**src/rtl/mlp_batch_sequencer_if.sv**
```systemverilog
// Control/result bundle between the batch host and mlp_batch_sequencer.
// master: host side (drives run_req/batch_len/abort and the core's done/class).
// slave : sequencer side (drives core_start, image index, results, statistics).
interface mlp_batch_sequencer_if #(
  parameter int unsigned CLASS_W = 4,
  parameter int unsigned IDX_W   = 8,
  parameter int unsigned CNT_W   = 32
);
  logic               run_req;
  logic [IDX_W-1:0]   batch_len;
  logic               abort;
  logic               core_start;
  logic               core_done;
  logic [CLASS_W-1:0] core_class;
  logic [IDX_W-1:0]   img_idx;
  logic               busy;
  logic               result_valid;
  logic [IDX_W-1:0]   result_idx;
  logic [CLASS_W-1:0] result_class;
  logic [CNT_W-1:0]   result_cycles;
  logic               batch_done;
  logic               timeout_err;
  logic               aborted;
  logic [CNT_W-1:0]   min_cycles;
  logic [CNT_W-1:0]   max_cycles;
  logic [CNT_W-1:0]   total_cycles;

  modport master (
    output run_req, batch_len, abort, core_done, core_class,
    input  core_start, img_idx, busy, result_valid, result_idx, result_class,
           result_cycles, batch_done, timeout_err, aborted,
           min_cycles, max_cycles, total_cycles
  );

  modport slave (
    input  run_req, batch_len, abort, core_done, core_class,
    output core_start, img_idx, busy, result_valid, result_idx, result_class,
           result_cycles, batch_done, timeout_err, aborted,
           min_cycles, max_cycles, total_cycles
  );
endinterface

```
**src/rtl/mlp_batch_sequencer.sv**
```systemverilog
// Batch inference sequencer in front of mlp_top.
// Issues one core_start per image of a programmable batch, captures each
// predicted class with its start-to-done latency, keeps min/max/total latency
// statistics and a per-inference timeout watchdog.
// Ports: clk (rising edge), reset (synchronous, active high),
//        bus (mlp_batch_sequencer_if.slave: host control, core handshake,
//        per-image results, batch status and statistics).
module mlp_batch_sequencer #(
  parameter int unsigned CLASS_W = 4,
  parameter int unsigned IDX_W   = 8,
  parameter int unsigned CNT_W   = 32,
  parameter int unsigned TIMEOUT = 100000
) (
  input  logic                  clk,
  input  logic                  reset,
  mlp_batch_sequencer_if.slave  bus
);

  typedef enum logic [2:0] {S_IDLE, S_LAUNCH, S_WAIT, S_GAP, S_FINISH} state_t;

  localparam logic [CNT_W-1:0] TIMEOUT_C = CNT_W'(TIMEOUT);

  state_t             state, state_n;
  logic [IDX_W-1:0]   len_q, img_idx_q, result_idx_q;
  logic [CLASS_W-1:0] result_class_q;
  logic [CNT_W-1:0]   lat, result_cycles_q, min_q, max_q, total_q;
  logic               result_valid_q, timeout_q, aborted_q;
  logic               do_accept, do_capture, do_timeout, do_abort;
  logic               more_images;
  logic [CNT_W:0]     total_sum;

  // Widened compare so img_idx+1 cannot wrap when batch_len is the maximum.
  assign more_images = ({1'b0, img_idx_q} + (IDX_W+1)'(1)) < {1'b0, len_q};
  assign total_sum   = {1'b0, total_q} + {1'b0, lat};

  always_comb begin
    state_n    = state;
    do_accept  = 1'b0;
    do_capture = 1'b0;
    do_timeout = 1'b0;
    do_abort   = 1'b0;
    unique case (state)
      S_IDLE: begin
        if (bus.run_req) begin
          do_accept = 1'b1;
          state_n   = (bus.batch_len == '0) ? S_FINISH : S_LAUNCH;
        end
      end
      S_LAUNCH: begin
        if (bus.abort) begin
          do_abort = 1'b1;
          state_n  = S_FINISH;
        end else begin
          state_n = S_WAIT;
        end
      end
      S_WAIT: begin
        // abort > done > timeout
        if (bus.abort) begin
          do_abort = 1'b1;
          state_n  = S_FINISH;
        end else if (bus.core_done) begin
          do_capture = 1'b1;
          state_n    = S_GAP;
        end else if (lat == TIMEOUT_C) begin
          do_timeout = 1'b1;
          state_n    = S_FINISH;
        end
      end
      S_GAP: begin
        if (bus.abort) begin
          do_abort = 1'b1;
          state_n  = S_FINISH;
        end else if (!bus.core_done) begin
          state_n = more_images ? S_LAUNCH : S_FINISH;
        end
      end
      // The batch is already ending here; abort has nothing left to stop,
      // so FINISH always proceeds to IDLE with a single batch_done.
      S_FINISH: state_n = S_IDLE;
      default:  state_n = S_IDLE;
    endcase
  end

  always_ff @(posedge clk) begin
    if (reset) begin
      state           <= S_IDLE;
      len_q           <= '0;
      img_idx_q       <= '0;
      lat             <= '0;
      result_valid_q  <= 1'b0;
      result_idx_q    <= '0;
      result_class_q  <= '0;
      result_cycles_q <= '0;
      timeout_q       <= 1'b0;
      aborted_q       <= 1'b0;
      min_q           <= '1;
      max_q           <= '0;
      total_q         <= '0;
    end else begin
      state          <= state_n;
      result_valid_q <= do_capture;

      if (do_accept) begin
        len_q     <= bus.batch_len;
        img_idx_q <= '0;
        timeout_q <= 1'b0;
        aborted_q <= 1'b0;
        min_q     <= '1;
        max_q     <= '0;
        total_q   <= '0;
      end

      if (state == S_LAUNCH) begin
        lat <= CNT_W'(1);
      end else if (state == S_WAIT && lat != '1) begin
        lat <= lat + CNT_W'(1);
      end

      if (do_capture) begin
        result_idx_q    <= img_idx_q;
        result_class_q  <= bus.core_class;
        result_cycles_q <= lat;
        if (lat < min_q) min_q <= lat;
        if (lat > max_q) max_q <= lat;
        total_q <= total_sum[CNT_W] ? '1 : total_sum[CNT_W-1:0];
      end

      if (do_timeout) timeout_q <= 1'b1;
      if (do_abort)   aborted_q <= 1'b1;

      if (state == S_GAP && state_n == S_LAUNCH) begin
        img_idx_q <= img_idx_q + IDX_W'(1);
      end
    end
  end

  assign bus.core_start    = (state == S_LAUNCH);
  assign bus.busy          = (state != S_IDLE);
  assign bus.batch_done    = (state == S_FINISH);
  assign bus.img_idx       = img_idx_q;
  assign bus.result_valid  = result_valid_q;
  assign bus.result_idx    = result_idx_q;
  assign bus.result_class  = result_class_q;
  assign bus.result_cycles = result_cycles_q;
  assign bus.timeout_err   = timeout_q;
  assign bus.aborted       = aborted_q;
  assign bus.min_cycles    = min_q;
  assign bus.max_cycles    = max_q;
  assign bus.total_cycles  = total_q;

endmodule

```
**src/flat_wrapper.sv**
```systemverilog
// flat-port wrapper written by rule: the top's interface ports become plain ports
module mlp_batch_sequencer_flat 
#(
  parameter int unsigned CLASS_W = 4,
  parameter int unsigned IDX_W   = 8,
  parameter int unsigned CNT_W   = 32,
  parameter int unsigned TIMEOUT = 100000
)
  (clk, reset, bus_run_req, bus_batch_len, bus_abort, bus_core_done, bus_core_class, bus_core_start, bus_img_idx, bus_busy, bus_result_valid, bus_result_idx, bus_result_class, bus_result_cycles, bus_batch_done, bus_timeout_err, bus_aborted, bus_min_cycles, bus_max_cycles, bus_total_cycles);
  mlp_batch_sequencer_if #(.CLASS_W(CLASS_W), .IDX_W(IDX_W), .CNT_W(CNT_W)) bus_i ();
  input  logic clk;
  input  logic reset;
  input wire logic [$bits(bus_i.run_req)-1:0] bus_run_req;
  input wire logic [$bits(bus_i.batch_len)-1:0] bus_batch_len;
  input wire logic [$bits(bus_i.abort)-1:0] bus_abort;
  input wire logic [$bits(bus_i.core_done)-1:0] bus_core_done;
  input wire logic [$bits(bus_i.core_class)-1:0] bus_core_class;
  output wire logic [$bits(bus_i.core_start)-1:0] bus_core_start;
  output wire logic [$bits(bus_i.img_idx)-1:0] bus_img_idx;
  output wire logic [$bits(bus_i.busy)-1:0] bus_busy;
  output wire logic [$bits(bus_i.result_valid)-1:0] bus_result_valid;
  output wire logic [$bits(bus_i.result_idx)-1:0] bus_result_idx;
  output wire logic [$bits(bus_i.result_class)-1:0] bus_result_class;
  output wire logic [$bits(bus_i.result_cycles)-1:0] bus_result_cycles;
  output wire logic [$bits(bus_i.batch_done)-1:0] bus_batch_done;
  output wire logic [$bits(bus_i.timeout_err)-1:0] bus_timeout_err;
  output wire logic [$bits(bus_i.aborted)-1:0] bus_aborted;
  output wire logic [$bits(bus_i.min_cycles)-1:0] bus_min_cycles;
  output wire logic [$bits(bus_i.max_cycles)-1:0] bus_max_cycles;
  output wire logic [$bits(bus_i.total_cycles)-1:0] bus_total_cycles;
  assign bus_i.run_req = bus_run_req;
  assign bus_i.batch_len = bus_batch_len;
  assign bus_i.abort = bus_abort;
  assign bus_i.core_done = bus_core_done;
  assign bus_i.core_class = bus_core_class;
  assign bus_core_start = bus_i.core_start;
  assign bus_img_idx = bus_i.img_idx;
  assign bus_busy = bus_i.busy;
  assign bus_result_valid = bus_i.result_valid;
  assign bus_result_idx = bus_i.result_idx;
  assign bus_result_class = bus_i.result_class;
  assign bus_result_cycles = bus_i.result_cycles;
  assign bus_batch_done = bus_i.batch_done;
  assign bus_timeout_err = bus_i.timeout_err;
  assign bus_aborted = bus_i.aborted;
  assign bus_min_cycles = bus_i.min_cycles;
  assign bus_max_cycles = bus_i.max_cycles;
  assign bus_total_cycles = bus_i.total_cycles;
  mlp_batch_sequencer #(.CLASS_W(CLASS_W), .IDX_W(IDX_W), .CNT_W(CNT_W), .TIMEOUT(TIMEOUT)) u_core (.clk(clk), .reset(reset), .bus(bus_i));
endmodule
```
**config.mk**
```make
export PLATFORM = ihp-sg13g2
export DESIGN_NAME = mlp_batch_sequencer_flat
export DESIGN_NICKNAME = d
export VERILOG_FILES = /design/src/rtl/mlp_batch_sequencer_if.sv /design/src/rtl/mlp_batch_sequencer.sv /design/src/flat_wrapper.sv
export SDC_FILE = /design/constraint.sdc
export NUM_CORES = 1
export LEC_CHECK = 0
export BUFFER_PORTS_ARGS = -buffer_cell sg13g2_buf_2
export CAP_MARGIN = 10
export CORE_AREA = 25 25 224 227
export DETAILED_ROUTE_END_ITERATION = 8
export DIE_AREA = 0 0 249 252
export PLACE_DENSITY = 0.79
export SETUP_SLACK_MARGIN = 0.05
export SLEW_MARGIN = 20
export SYNTH_ARGS = -nofsm -noshare
export SYNTH_HDL_FRONTEND = slang
export SYNTH_SLANG_ARGS = --single-unit
export TNS_END_PERCENT = 10
```
**constraint.sdc**
```tcl
create_clock -name clk -period 2.72 [get_ports clk]
set_clock_uncertainty 0.2 [all_clocks]
set_input_delay 0.544 -clock clk [delete_from_list [all_inputs] [get_ports clk]]
set_output_delay 0.544 -clock clk [all_outputs]
set_load 0.005 [all_outputs]
```
* Word level (Yosys, flattened, before mapping)
Cells that the tools add are included.
** Storage, ports and cells
- Register bits :: 194
** Operators by class
- Equal/unequal tests :: 7
- Order comparisons :: 3
- Add/sub/neg operators :: 4
- Reduce and logical (&&, ||, !) cells :: 12
- Mux-type cells :: 37
** Operators by type and width (number)
- two-way mux 32 bit :: 9
- adder 32 x 32 -> 33 bit :: 1
- adder 32 x 1 -> 32 bit (second input constant) :: 1
- == test 32 x 17 -> 1 bit (second input constant) :: 1
- greater-than comparator 32 bit :: 1
- < comparator 32 bit :: 1
- inequality test 32 bit (second input constant) :: 1
- two-way mux 3 bit :: 9
- two-way mux 1 bit :: 16
- two-way mux 8 bit :: 2
- case mux 3 bit (4 select lines) :: 1
- nonzero test 2 bit :: 5
- adder 8 x 1 -> 9 bit (second input constant) :: 1
- < comparator 9 x 8 -> 1 bit :: 1
- adder 8 x 1 -> 8 bit (second input constant) :: 1
- logical NOT 8 bit :: 1
- == test 3 x 1 -> 1 bit (second input constant) :: 2
- == test 3 x 2 -> 1 bit (second input constant) :: 2
- == test 3 bit (second input constant) :: 1
- logical NOT 3 bit :: 1
- nonzero test 3 bit :: 1
- OR reduction 3 bit :: 1
- logical AND 1 bit :: 2
- OR reduction 2 bit :: 1

* Depth between registers and ports, before layout
Gate-level depths: netlist (run 1).
- Depth after elaboration :: 9
- Gate-level depth with buffers :: 18

* Least setup slack after synthesis (run 1)
OpenSTA, ideal clock, no wires.
- Kind :: flip-flop to flip-flop
- Start point :: reg u_core.lat[21]
- End point :: reg u_core.total_q[10] (netlist: u_core.bus.total_cycles[10])
- Setup slack :: 0.491 ns
- Buffers on the path :: 4
- Setup time :: 0.128 ns
- Cell stages (with the launch flop) :: 17
- Arrival :: 1.901 ns
- Path through :: dfrbpq_1 buf_8 and2_2 nor4_2 nand4_1 nor4_1 a221oi_1 buf_4 o21ai_1 nand3_1 o21ai_1 nand4_1 nand3_1 a22oi_1 buf_8 buf_16 o21ai_1
** On the way
- Cells in the longest elaborated chain, start to end :: 3
** RTL lines
- start: declaration :: line mlp_batch_sequencer.sv:26 : logic [CNT_W-1:0] lat, result_cycles_q, min_q, max_q, total_q;
- start signal: assignment :: line mlp_batch_sequencer.sv:117 : lat <= lat + CNT_W'(1);
- adder 32 x 32 -> 33 bit :: line mlp_batch_sequencer.sv:34 : assign total_sum = {1'b0, total_q} + {1'b0, lat};
- two-way mux 32 bit :: line mlp_batch_sequencer.sv:126 : total_q <= total_sum[CNT_W] ? '1 : total_sum[CNT_W-1:0];
- two-way mux 32 bit :: line mlp_batch_sequencer.sv:120 : if (do_capture) begin
- end signal: assignment :: line mlp_batch_sequencer.sv:126
- end: declaration :: line mlp_batch_sequencer.sv:26
No other way between the ends.
A chain may end at the register's enable or synchronous reset.

* Final worst setup path (run 1)
- Start point :: reg u_core.total_q[17] (netlist: u_core.bus.total_cycles[17])
- End point :: reg u_core.total_q[3] (netlist: u_core.bus.total_cycles[3])
** On the way
- Cells in the longest elaborated chain, start to end :: 3
** RTL lines (line)
- adder 32 x 32 -> 33 bit :: mlp_batch_sequencer.sv:34
- two-way mux 32 bit :: mlp_batch_sequencer.sv:126
- two-way mux 32 bit :: mlp_batch_sequencer.sv:120
No other way between the ends.

==> metrics, run 1 <==
min cycle time layout=2613 ps; top_reg_cell synth=dfrbpq_1; Tap Cells=0; Post-route DRC=0; Final Slew Violations=0; Rel. slew slack=approximately 74%; reg-to-reg endpoint=u_core.bus.total_cycles[3]; worst setup path startpoint=u_core.bus.total_cycles[17]; final hold vios=0; status=finished, violations left; pin count of the biggest net entering global routing=17; Setup CP Type=register to register; Crit path required time=2760 ps; global-route wire length before repair=86180 um; H-tree depth=5; post-synth top area cell=dfrbpq_1; WHS Path Cells=2; clock tree from TritonCTS=done; Hold WC Path Type=register to register; final setup fails=0; WL Metal3=24320 um; hold_sp=u_core.bus.result_cycles[8]; crit-path cells=nor2_1 -> buf_1 -> nor4_1 -> nor2_1 -> o21ai_1 -> buf_2 -> nor4_1 -> o21ai_1 -> nand4_1 -> and2_1 -> and3_1 -> nand3_1 -> a22oi_1 -> buf_8 -> buf_1 -> o21ai_1; maxcap violations=0; Diodes inserted=0; Clock Tree Buf Depth=3; Fin Setup TNS=0 ps; die height=roughly 250 um; nets=about 2100; Synth Cell Area=0.02331 mm2; post-synthesis mux area share=4.982%; Final GP Congestion=0.5418; post-synthesis simple-gate area fraction=between 20 and 30%; crit path DAT=2650 ps; initial antenna violation count=0; Core ar.=0.03972 mm2; Synth cell types=35; initial DRC count=1021; cell count after synthesis=1643; Synth Warn #=1; post-route antenna net violation count=0; Fmax=between 0.3 and 0.4 GHz; power density over cell area=241.3 mW/mm2; Initial Utilization=about three fifths; routed vias=13010; Hold Path End=u_core.bus.result_cycles[8]; Metal2 WL=approximately 29000 um; Die Area=about 0.063 mm2; Worst VDD drop=0.009493 V; Die X=249 um; post-DP HPWL=about 46000 um; register area share after synthesis=40.77%; Startpoint Class=register; post-route clock period utilization=96.07%; top cell type's share of synthesized area=40.77%; Reg clk slew, reported paths=30 ps; TritonCTS Buffers=49; CTS sink count=slightly below 200; P_leak=873.7 nW; Setup crit end kind=register; PortBufs=170; violated checks=max-fanout violations; crit-path max cell delay=290 ps; io pins=roughly 170; worst reg-to-reg path cell count=16; max-fanout violation count=1; CTS Root Cell=buf_8; share of layout cells above drive strength 1=12.41%; routed len/inst=27.23 um; Routed WL=around 57000 um; Slowest cell on crit path=nor4_1; RSZ-0062 raised after global routing=true; largest cells by area after synthesis=dfrbpq_1, nand2_1, nor2_1, mux2_1, o21ai_1; number of global-route vias before repair=around 12000; syn_area_per_cell=14.19 um2; Most Frequent Cell on Critical Path=o21ai_1; total gr overflow=0; First-pass DRT Iterations=5; setup slack, reg-to-reg=110 ps; Yosys reg bits=194; worst hold margin=94.49 ps; # rows=53; post-synthesis compound-gate area fraction=14.54%; DR vias/cell=just over 6; WL Metal4=4037 um; Clk Latency, worst-skew pair=380 ps; largest family of logic cells by synthesized area=simple AND/OR/NAND/NOR gates; Final Power=6.778 mW; Syn-to-layout area delta=20.50%; CP max FO=6; xor/xnor cell area share of the yosys netlist=5.231%; Tightest Pin Transition=650.8 ps; gr usage total=between 10% and 20%; reg2reg start=u_core.bus.total_cycles[17]
repair_timing:
action / in CTS / in global routing
hold buffers: 0 / 0
setup buffers: 1 / 13
setup endpoints to repair: 31 / 90
gates resized for setup: 0 / 17
pin swaps: 1 / 13
synthesized netlist by cell type, types with 6 or more instances:
master / n
a21o_1: 30
a21oi_1: 113
a221oi_1: 30
a22oi_1: 41
and2_1: 32
and3_1: 9
buf_1: 126
buf_2: 16
buf_4: 6
dfrbpq_1: 194
inv_1: 66
mux2_1: 64
nand2_1: 221
nand2b_1: 65
nand3_1: 38
nand3b_1: 10
nand4_1: 28
nor2_1: 169
nor2b_1: 49
nor3_1: 48
nor4_1: 28
o21ai_1: 120
or2_1: 26
or4_1: 6
xnor2_1: 53
xor2_1: 31
cell usage in the layout (no fill, tap or decap), drive strengths merged, types with 6 or more instances in the layout:
master,count
or2,26
and3,9
a22oi,41
nand2,221
o21ai,120
a21oi,114
mux2,64
nand4,28
and2,35
dfrbpq,194
nand3b,10
tiehi,194
nor3,49
nand2b,65
or4,6
xor2,31
a221oi,30
xnor2,53
a21o,30
buf,418
nor4,31
nor2,169
inv,68
nand3,38
nor2b,49
flip-flops by register name (all words and copies together) (netlist names):
name and flops:
u_core.bus.result_cycles 32, u_core.bus.max_cycles 32, u_core.bus.img_idx 8, u_core.bus.total_cycles 32, u_core.state 3, u_core.bus.result_idx 8
u_core.bus.result_class 4, u_core.bus.result_valid 1, u_core.lat 32, u_core.bus.aborted 1, u_core.bus.min_cycles 32, u_core.len_q 8
u_core.bus.timeout_err 1
power breakdown:
part	switching (mW)	internal, mW
clock network	0.918	1.75
logic	0.170	0.0898
registers	0.0188	3.83
total	1.11	5.67
through the flow:
stage | cells | setup slack, ps | utilization (%) | cell area, um2
after global placement | 2038 | 33.46 | 66.38 | 26360
after CTS | 2090 | 24.73 | 70.25 | 27900
after global routing | 2103 | -23.60 | 70.72 | 28090
after floorplan | 1836 | 491.1 | - | 24710
final | 2103 | 107.0 | 70.72 | 28090
after detailed placement | 2038 | -71.44 | 66.38 | 26360
how the worst max path moves through the flow:
| stage | endpoint | slack, ps | depth (start not counted) |
|---|---|---|---|
| floorplan | u_core.bus.total_cycles[10] | 490 | 16 |
| global placement | u_core.bus.total_cycles[0] | 30 | 13 |
| detailed placement | u_core.bus.total_cycles[4] | -70 | 13 |
| CTS | u_core.bus.max_cycles[5] | 20 | 16 |
| global route | u_core.bus.total_cycles[0] | -20 | 16 |
| finish | u_core.bus.total_cycles[3] | 110 | 16 |
cells by family after synthesis:
family | Yosys count
other | 1
DFF | 194
and+or+nand+nor | 746
muxes | 64
AOI/OAI and AO/OA | 335
buffers and inverters | 219
xor gates and xnor gates | 84
per-layer routing:
metal / GRT usage, % / share of wire [%] / vias to the layer above
Metal4: 0.5085 / 7.0 / 10
Metal5: 0 / 0.068 / -
Metal1: - / - / 6438
Metal2: 29.58 / 50 / 5931
Metal3: 17.90 / 42 / 632
worst max-delay path, delay by kind of cell (launching register included):
kind	cells	cell delay (ps)
DFF	1	230
and+or+nand+nor	8	1060
buffers and inverters	4	480
AOI/OAI and AO/OA	4	510
final cells by class:
cell class	count	area (um2)
Timing Repair Buffer	369	3121
Multi-Input combinational cell	1229	12180
Clock buffer	49	1504
Clock inverter	2	10.89
Sequential cell	194	9506
Fill cell	1960	11630
Inverter	66	359.3
Tie cell	194	1408
(Power assumes the default switching activity.)
==> run 2: changes to the inputs <==
- REMOVE_ABC_BUFFERS: not set -> 1
==> run 2 against run 1 <==
- fmax fell by 1.6%
- die area did not move
- sequential cell count did not move
- global-route usage fell by 0.25 points
- the flow still finishes with violations (max-fanout violations)
- setup slack got worse by 44 ps
- sequential share of layout area fell by 0.22 points
- register-to-register slack got worse by 40 ps
- via count fell by 1.5%
- non-clock buffer count rose by 13
- cell area rose by 0.72%
==> metrics, run 2 (synthesis gave the netlist of run 1 again) <==
number of global-route vias before repair=12210 (-1.5%); commonest non-fill, non-tap cells in the layout=nand2_1, tiehi, buf_2; Fmax=0.3764 GHz (-1.6%); routed vias=12820 (-1.5%); Metal2 WL=29020 um (+0.50%); crit-path cells=or2_1 -> a221oi_1 -> o21ai_1 -> a21o_1 -> a221oi_1 -> o21ai_1 -> nand4_1 -> and2_1 -> and3_1 -> nand3_1 -> a22oi_1 -> buf_2 -> buf_8 -> o21ai_1; net switching power=1.112 mW (+0.40%); pin count of the biggest net entering global routing=17 (unchanged); min cycle time layout=2657 ps (+43.55 ps); fillers=1943 (-0.87%); TritonCTS Buffers=49 (unchanged); # rows=53 (unchanged); DR vias/cell=6.058 (-2.1%); Reg power frac=56.7% (about the same); crit path DAT=2690 ps (+40 ps); Setup crit end kind=register; violated checks=max-fanout violations; footprint of the multi-input gates=0.01219 mm2 (about the same); global-route wire length before repair=85280 um (-1.0%); WL Metal3=23610 um (-2.9%); Hold WC Path Type=register to register; Internal Power=5.673 mW (about the same); Rel. slew slack=82.52% (+8.5 points); Die Area=0.06275 mm2 (unchanged); Fin Setup TNS=0 ps (unchanged); critical path buffer and inverter count=2 (-2); CTS sink count=194 (unchanged); post-route clock period utilization=97.67% (+1.6 points); initial antenna violation count=0 (unchanged); maxcap violations=0 (unchanged); gr usage total=11.46% (-0.25 points); Final GP Congestion=0.5319 (-1.8%); Final Slew Violations=0 (unchanged); non-filler cells, final=2116 (+0.62%); io pins=171 (unchanged); RSZ-0062 raised after global routing=true; Clk Latency, worst-skew pair=380 ps (about the same); P_leak=870.1 nW (-0.40%); CTS Root Cell=buf_8; initial DRC count=1134 (+11%); Clk network pwr share=39.4% (about the same); Tightest Pin Transition=438.4 ps (-212.4 ps); final hold vios=0 (unchanged); Initial Utilization=58.69% (unchanged); Comb pwr share=3.9% (about the same); status=finished, violations left; Core ar.=0.03972 mm2 (unchanged); Routed WL=56290 um (-1.7%); crit-path max cell delay=330 ps (+40 ps); Crit path required time=2760 ps (about the same); clock tree from TritonCTS=done; share of layout cells above drive strength 1=13.00% (+0.59 points); Setup CP Type=register to register; H-tree depth=5 (unchanged); WL Metal4=3657 um (-9.4%); Sw Ratio=16.38% (+0.047 points); power density over cell area=239.8 mW/mm2 (-0.61%); max-fanout violation count=1 (unchanged); final setup fails=0 (unchanged); PortBufs=170 (unchanged); CP top delay family=compound AO/OA/AOI/OAI gates; Clock Tree Buf Depth=3 (unchanged); commonest non-fill, non-tap cell in the layout=nand2_1; Reg area=0.009513 mm2 (about the same); nets=2133 (+0.61%); setup slack, reg-to-reg=60 ps (-40 ps); die height=252 um (unchanged); routed len/inst=26.60 um (-2.3%); cell count after placement=2035 (-0.15%); Post-route DRC=0 (unchanged); Reg clk slew, reported paths=30 ps (about the same); post-route antenna net violation count=0 (unchanged); Syn-to-layout area delta=21.37%; total gr overflow=0 (unchanged); Slowest cell on crit path=a221oi_1; Startpoint Class=register; post-DP HPWL=44000 um (-3.4%); Diodes inserted=0 (unchanged); Worst VDD drop=0.01493 V (+57%); CP max FO=8 (+2); First-pass DRT Iterations=5 (unchanged); Tap Cells=0 (unchanged); Die X=249 um (unchanged); Most Frequent Cell on Critical Path=o21ai_1
==> run 2: changes by cell type in the layout (fill, tap and decap cells not counted), moves of 2 or more <==
| cell | delta |
|---|---|
| buf_1 | +5 |
| dfrbpq_2 | +4 |
| nor2b_1 | +2 |
| nor2b_2 | -2 |
| buf_8 | +3 |
| dfrbpq_1 | -4 |
| buf_2 | +4 |
==> run 2: final cells by class <==
class / instances / share of cell area, %
inverter: 66 / 1.270
sequential: 194 / 33.63
clock buffer: 49 / 5.317
multi-input combinational: 1229 / 43.07
timing repair buffer: 382 / 11.70
tie: 194 / 4.977
clock inverter: 2 / 0.03848
==> run 2: metal layers <==
metal / GRT usage, % / share of wire [%]
Metal5: 0 / 0
Metal3: 17.27 / 42
Metal4: 1.017 / 6.5
Metal2: 28.76 / 52
==> run 2: metrics by stage <==
stage          utilization [%]  total power [mW]  worst slack (ps)  instance area [um2]  hold WS, ps
3_3_place_gp             66.35             4.131             21.94                26350        85.66
6_report                 71.23             6.785             63.48                28290        94.96
5_1_grt                  71.23             6.964            -115.0                28290        91.18
3_5_place_dp             66.35             4.136            -17.85                26350        89.33
4_1_cts                  70.27             6.794             37.55                27910        97.89
2_1_floorplan                -             4.026             -1294                23400        76.83
==> run 2: power groups by stage <==
| stage | clock network (mW) | registers [mW] | logic (mW) |
|---|---|---|---|
| finish | 2.67 | 3.85 | 0.263 |
| global route | 2.82 | 3.85 | 0.294 |
| CTS | 2.69 | 3.85 | 0.256 |
| detailed placement | 0 | 3.88 | 0.254 |
| global placement | 0 | 3.88 | 0.249 |
| floorplan | 0 | 3.88 | 0.145 |
==> run 2: worst paths after layout <==
| path | from | endpoint | cells past startpoint |
|---|---|---|---|
| min reg2reg | u_core.bus.result_cycles[0] | u_core.bus.result_cycles[0] | 2 |
| min | u_core.bus.result_cycles[0] | u_core.bus.result_cycles[0] | 2 |
| max | u_core.lat[5] | u_core.bus.total_cycles[25] | 14 |
| max reg2reg | u_core.lat[5] | u_core.bus.total_cycles[25] | 14 |
==> run 2: tightest hold or removal path, stage by stage, from the launching register on <==
cell and delay (ps):
dfrbpq_1 170, nand2_1 30, a21oi_1 50
==> run 2: timing repair <==
action / CTS / global route
hold buffers: 0 / 0
setup buffers: 2 / 28
pin swaps: 5 / 30
gates resized for setup: 7 / 31
endpoints found under the setup margin: 37 / 85
==> run 3: changes to the inputs <==
- RECOVER_POWER: not set -> 25
- SETUP_SLACK_MARGIN: 0.05 -> not set
==> run 3 against run 2 <==
- the run still ends with max-fanout violations unresolved
- sequential cell count unchanged
- non-clock buffer count is 7 lower
- via count shrank 0.38%
- first-iteration DRC count shrank 9.3%
- highest routed layer is now Metal5
==> metrics, run 3 (synthesis gave the netlist of run 1 again) <==
status=finished, violations left; violated checks=max-fanout violations; final non-filler cell area=0.02803 mm2 (-0.93%); number of global-route vias before repair=12210 (-0.016%); Setup CP Type=register to register; Setup crit end kind=register; final hold vios=0 (unchanged); max-fanout violation count=1 (unchanged); cell count after placement=2035 (unchanged); Sw Ratio=16.37% (about the same); CP top delay family=simple AND/OR/NAND/NOR gates; Rel. slew slack=84.73% (+2.2 points); Most Frequent Cell on Critical Path=nand4_1; P_leak=874.8 nW (+0.54%); Clk network pwr share=39.4% (about the same); CTS sink count=194 (unchanged); maxcap violations=0 (unchanged); Die Area=0.06275 mm2 (unchanged); Fmax=0.3745 GHz (-0.52%); post-DP HPWL=44000 um (unchanged); DR vias/cell=6.055 (about the same); Tap Cells=0 (unchanged); TritonCTS Buffers=49 (unchanged); CTS Root Cell=buf_8; routed vias=12770 (-0.38%); non-filler cells, final=2109 (-0.33%); Tightest Pin Transition=383.0 ps (-55.43 ps); Comb pwr share=3.8% (about the same); Crit path required time=2760 ps (about the same); Startpoint Class=register; Slowest cell on crit path=dfrbpq_1; RSZ-0062 raised after global routing=true; H-tree depth=5 (unchanged); global-route wire length before repair=85270 um (about the same); post-placement cell area=0.02635 mm2 (unchanged); initial antenna violation count=0 (unchanged); worst hold margin=94.66 ps (-0.2991 ps); CP max FO=7 (-1); Final GP Congestion=0.5319 (unchanged); Clock Tree Buf Depth=3 (unchanged); First-pass DRT Iterations=4 (-1); PortBufs=170 (unchanged); fillers=1985 (+2.2%); Die X=249 um (unchanged); total gr overflow=0 (unchanged); net switching power=1.110 mW (-0.14%); Reg power frac=56.7% (about the same); Core ar.=0.03972 mm2 (unchanged); commonest non-fill, non-tap cell in the layout=buf_1; Clk Latency, worst-skew pair=380 ps (about the same); crit-path cells=and2_2 -> nor4_2 -> buf_2 -> nand4_1 -> buf_2 -> nor4_1 -> a221oi_1 -> o21ai_1 -> nand3_1 -> o21ai_1 -> nand4_1 -> nand3_1 -> buf_1 -> buf_1 -> nand4_1 -> buf_4 -> nand4_1; initial DRC count=1029 (-9.3%); # rows=53 (unchanged); commonest non-fill, non-tap cells in the layout=buf_1, nand2_1, tiehi; routed len/inst=26.52 um (-0.30%); Initial Utilization=58.69% (unchanged); gr usage total=11.46% (about the same); Final Slew Violations=0 (unchanged); critical path buffer and inverter count=5 (+3); post-route clock period utilization=98.17% (+0.51 points); pre-CTS setup slack=-17.85 ps (unchanged); final setup margin=49.68 ps (-13.80 ps); power density over cell area=242.0 mW/mm2 (+0.89%); io pins=171 (unchanged); die height=252 um (unchanged); pin count of the biggest net entering global routing=17 (unchanged); CTS Hold Bufs=0 (unchanged); Internal Power=5.671 mW (about the same); clock tree from TritonCTS=done; final setup fails=0 (unchanged); Reg clk slew, reported paths=30 ps (about the same); share of layout cells above drive strength 1=8.914% (-4.1 points); Syn-to-layout area delta=20.24%; post-route antenna net violation count=0 (unchanged); Post-route DRC=0 (unchanged); Diodes inserted=0 (unchanged); crit-path max cell delay=240 ps (-90 ps); Routed WL=55930 um (-0.63%); Worst VDD drop=0.01486 V (-0.45%); nets=2126 (-0.33%); Hold WC Path Type=register to register; crit path DAT=2710 ps (+20 ps); min cycle time layout=2670 ps (+13.80 ps)
-- run 3: worst paths after layout --
check | slack (ps) | startpoint | depth (start not counted) | to
max | 50 | u_core.bus.total_cycles[22] | 17 | u_core.bus.total_cycles[21]
max reg2reg | 50 | u_core.bus.total_cycles[22] | 17 | u_core.bus.total_cycles[21]
min reg2reg | 90 | u_core.bus.result_cycles[26] | 2 | u_core.bus.result_cycles[26]
min | 90 | u_core.bus.result_cycles[26] | 2 | u_core.bus.result_cycles[26]
-- run 3: per-layer routing --
metal | up-vias | global-route usage (%) | wire length, um
Metal5 | - | 0 | 69
Metal1 | 6436 | - | -
Metal4 | 10 | 1.017 | 3726
Metal2 | 5737 | 28.76 | 28760
Metal3 | 586 | 17.27 | 23370
-- run 3: worst min-delay path, stage by stage (launching register included) --
cell and delay [ps]:
dfrbpq_1 170, nand2_1 30, a21oi_1 50
-- run 3: power by group through the flow --
stage | Combinational [mW] | Clock, mW | Sequential (mW)
floorplan | 0.145 | 0 | 3.88
global placement | 0.249 | 0 | 3.88
detailed placement | 0.254 | 0 | 3.88
CTS | 0.255 | 2.69 | 3.85
global route | 0.292 | 2.82 | 3.85
finish | 0.260 | 2.67 | 3.85
-- run 3: layout make-up --
class,count,area [um2],share of cell area [%]
clock buffer,49,1504,5.367
clock inverter,2,10.89,0.03884
inverter,66,359.3,1.282
multi-input combinational,1229,12170,43.41
sequential,194,9511,33.94
tie,194,1408,5.024
timing repair buffer,375,3066,10.94
-- run 3: repair_timing --
item	CTS	global route
setup buffers	2	21
setup endpoints to repair	21	77
pin swaps	2	19
resized for setup	3	25
-- run 3: metrics by stage --
| step | TNS, ps | utilization, % | power [mW] |
|---|---|---|---|
| finish | 0 | 70.57 | 6.782 |
| global route | -1611 | 70.57 | 6.962 |
| CTS | -16.87 | 70.24 | 6.794 |
| detailed placement | -17.85 | 66.35 | 4.136 |
| global placement | 0 | 66.35 | 4.131 |
| floorplan | -51210 | - | 4.026 |
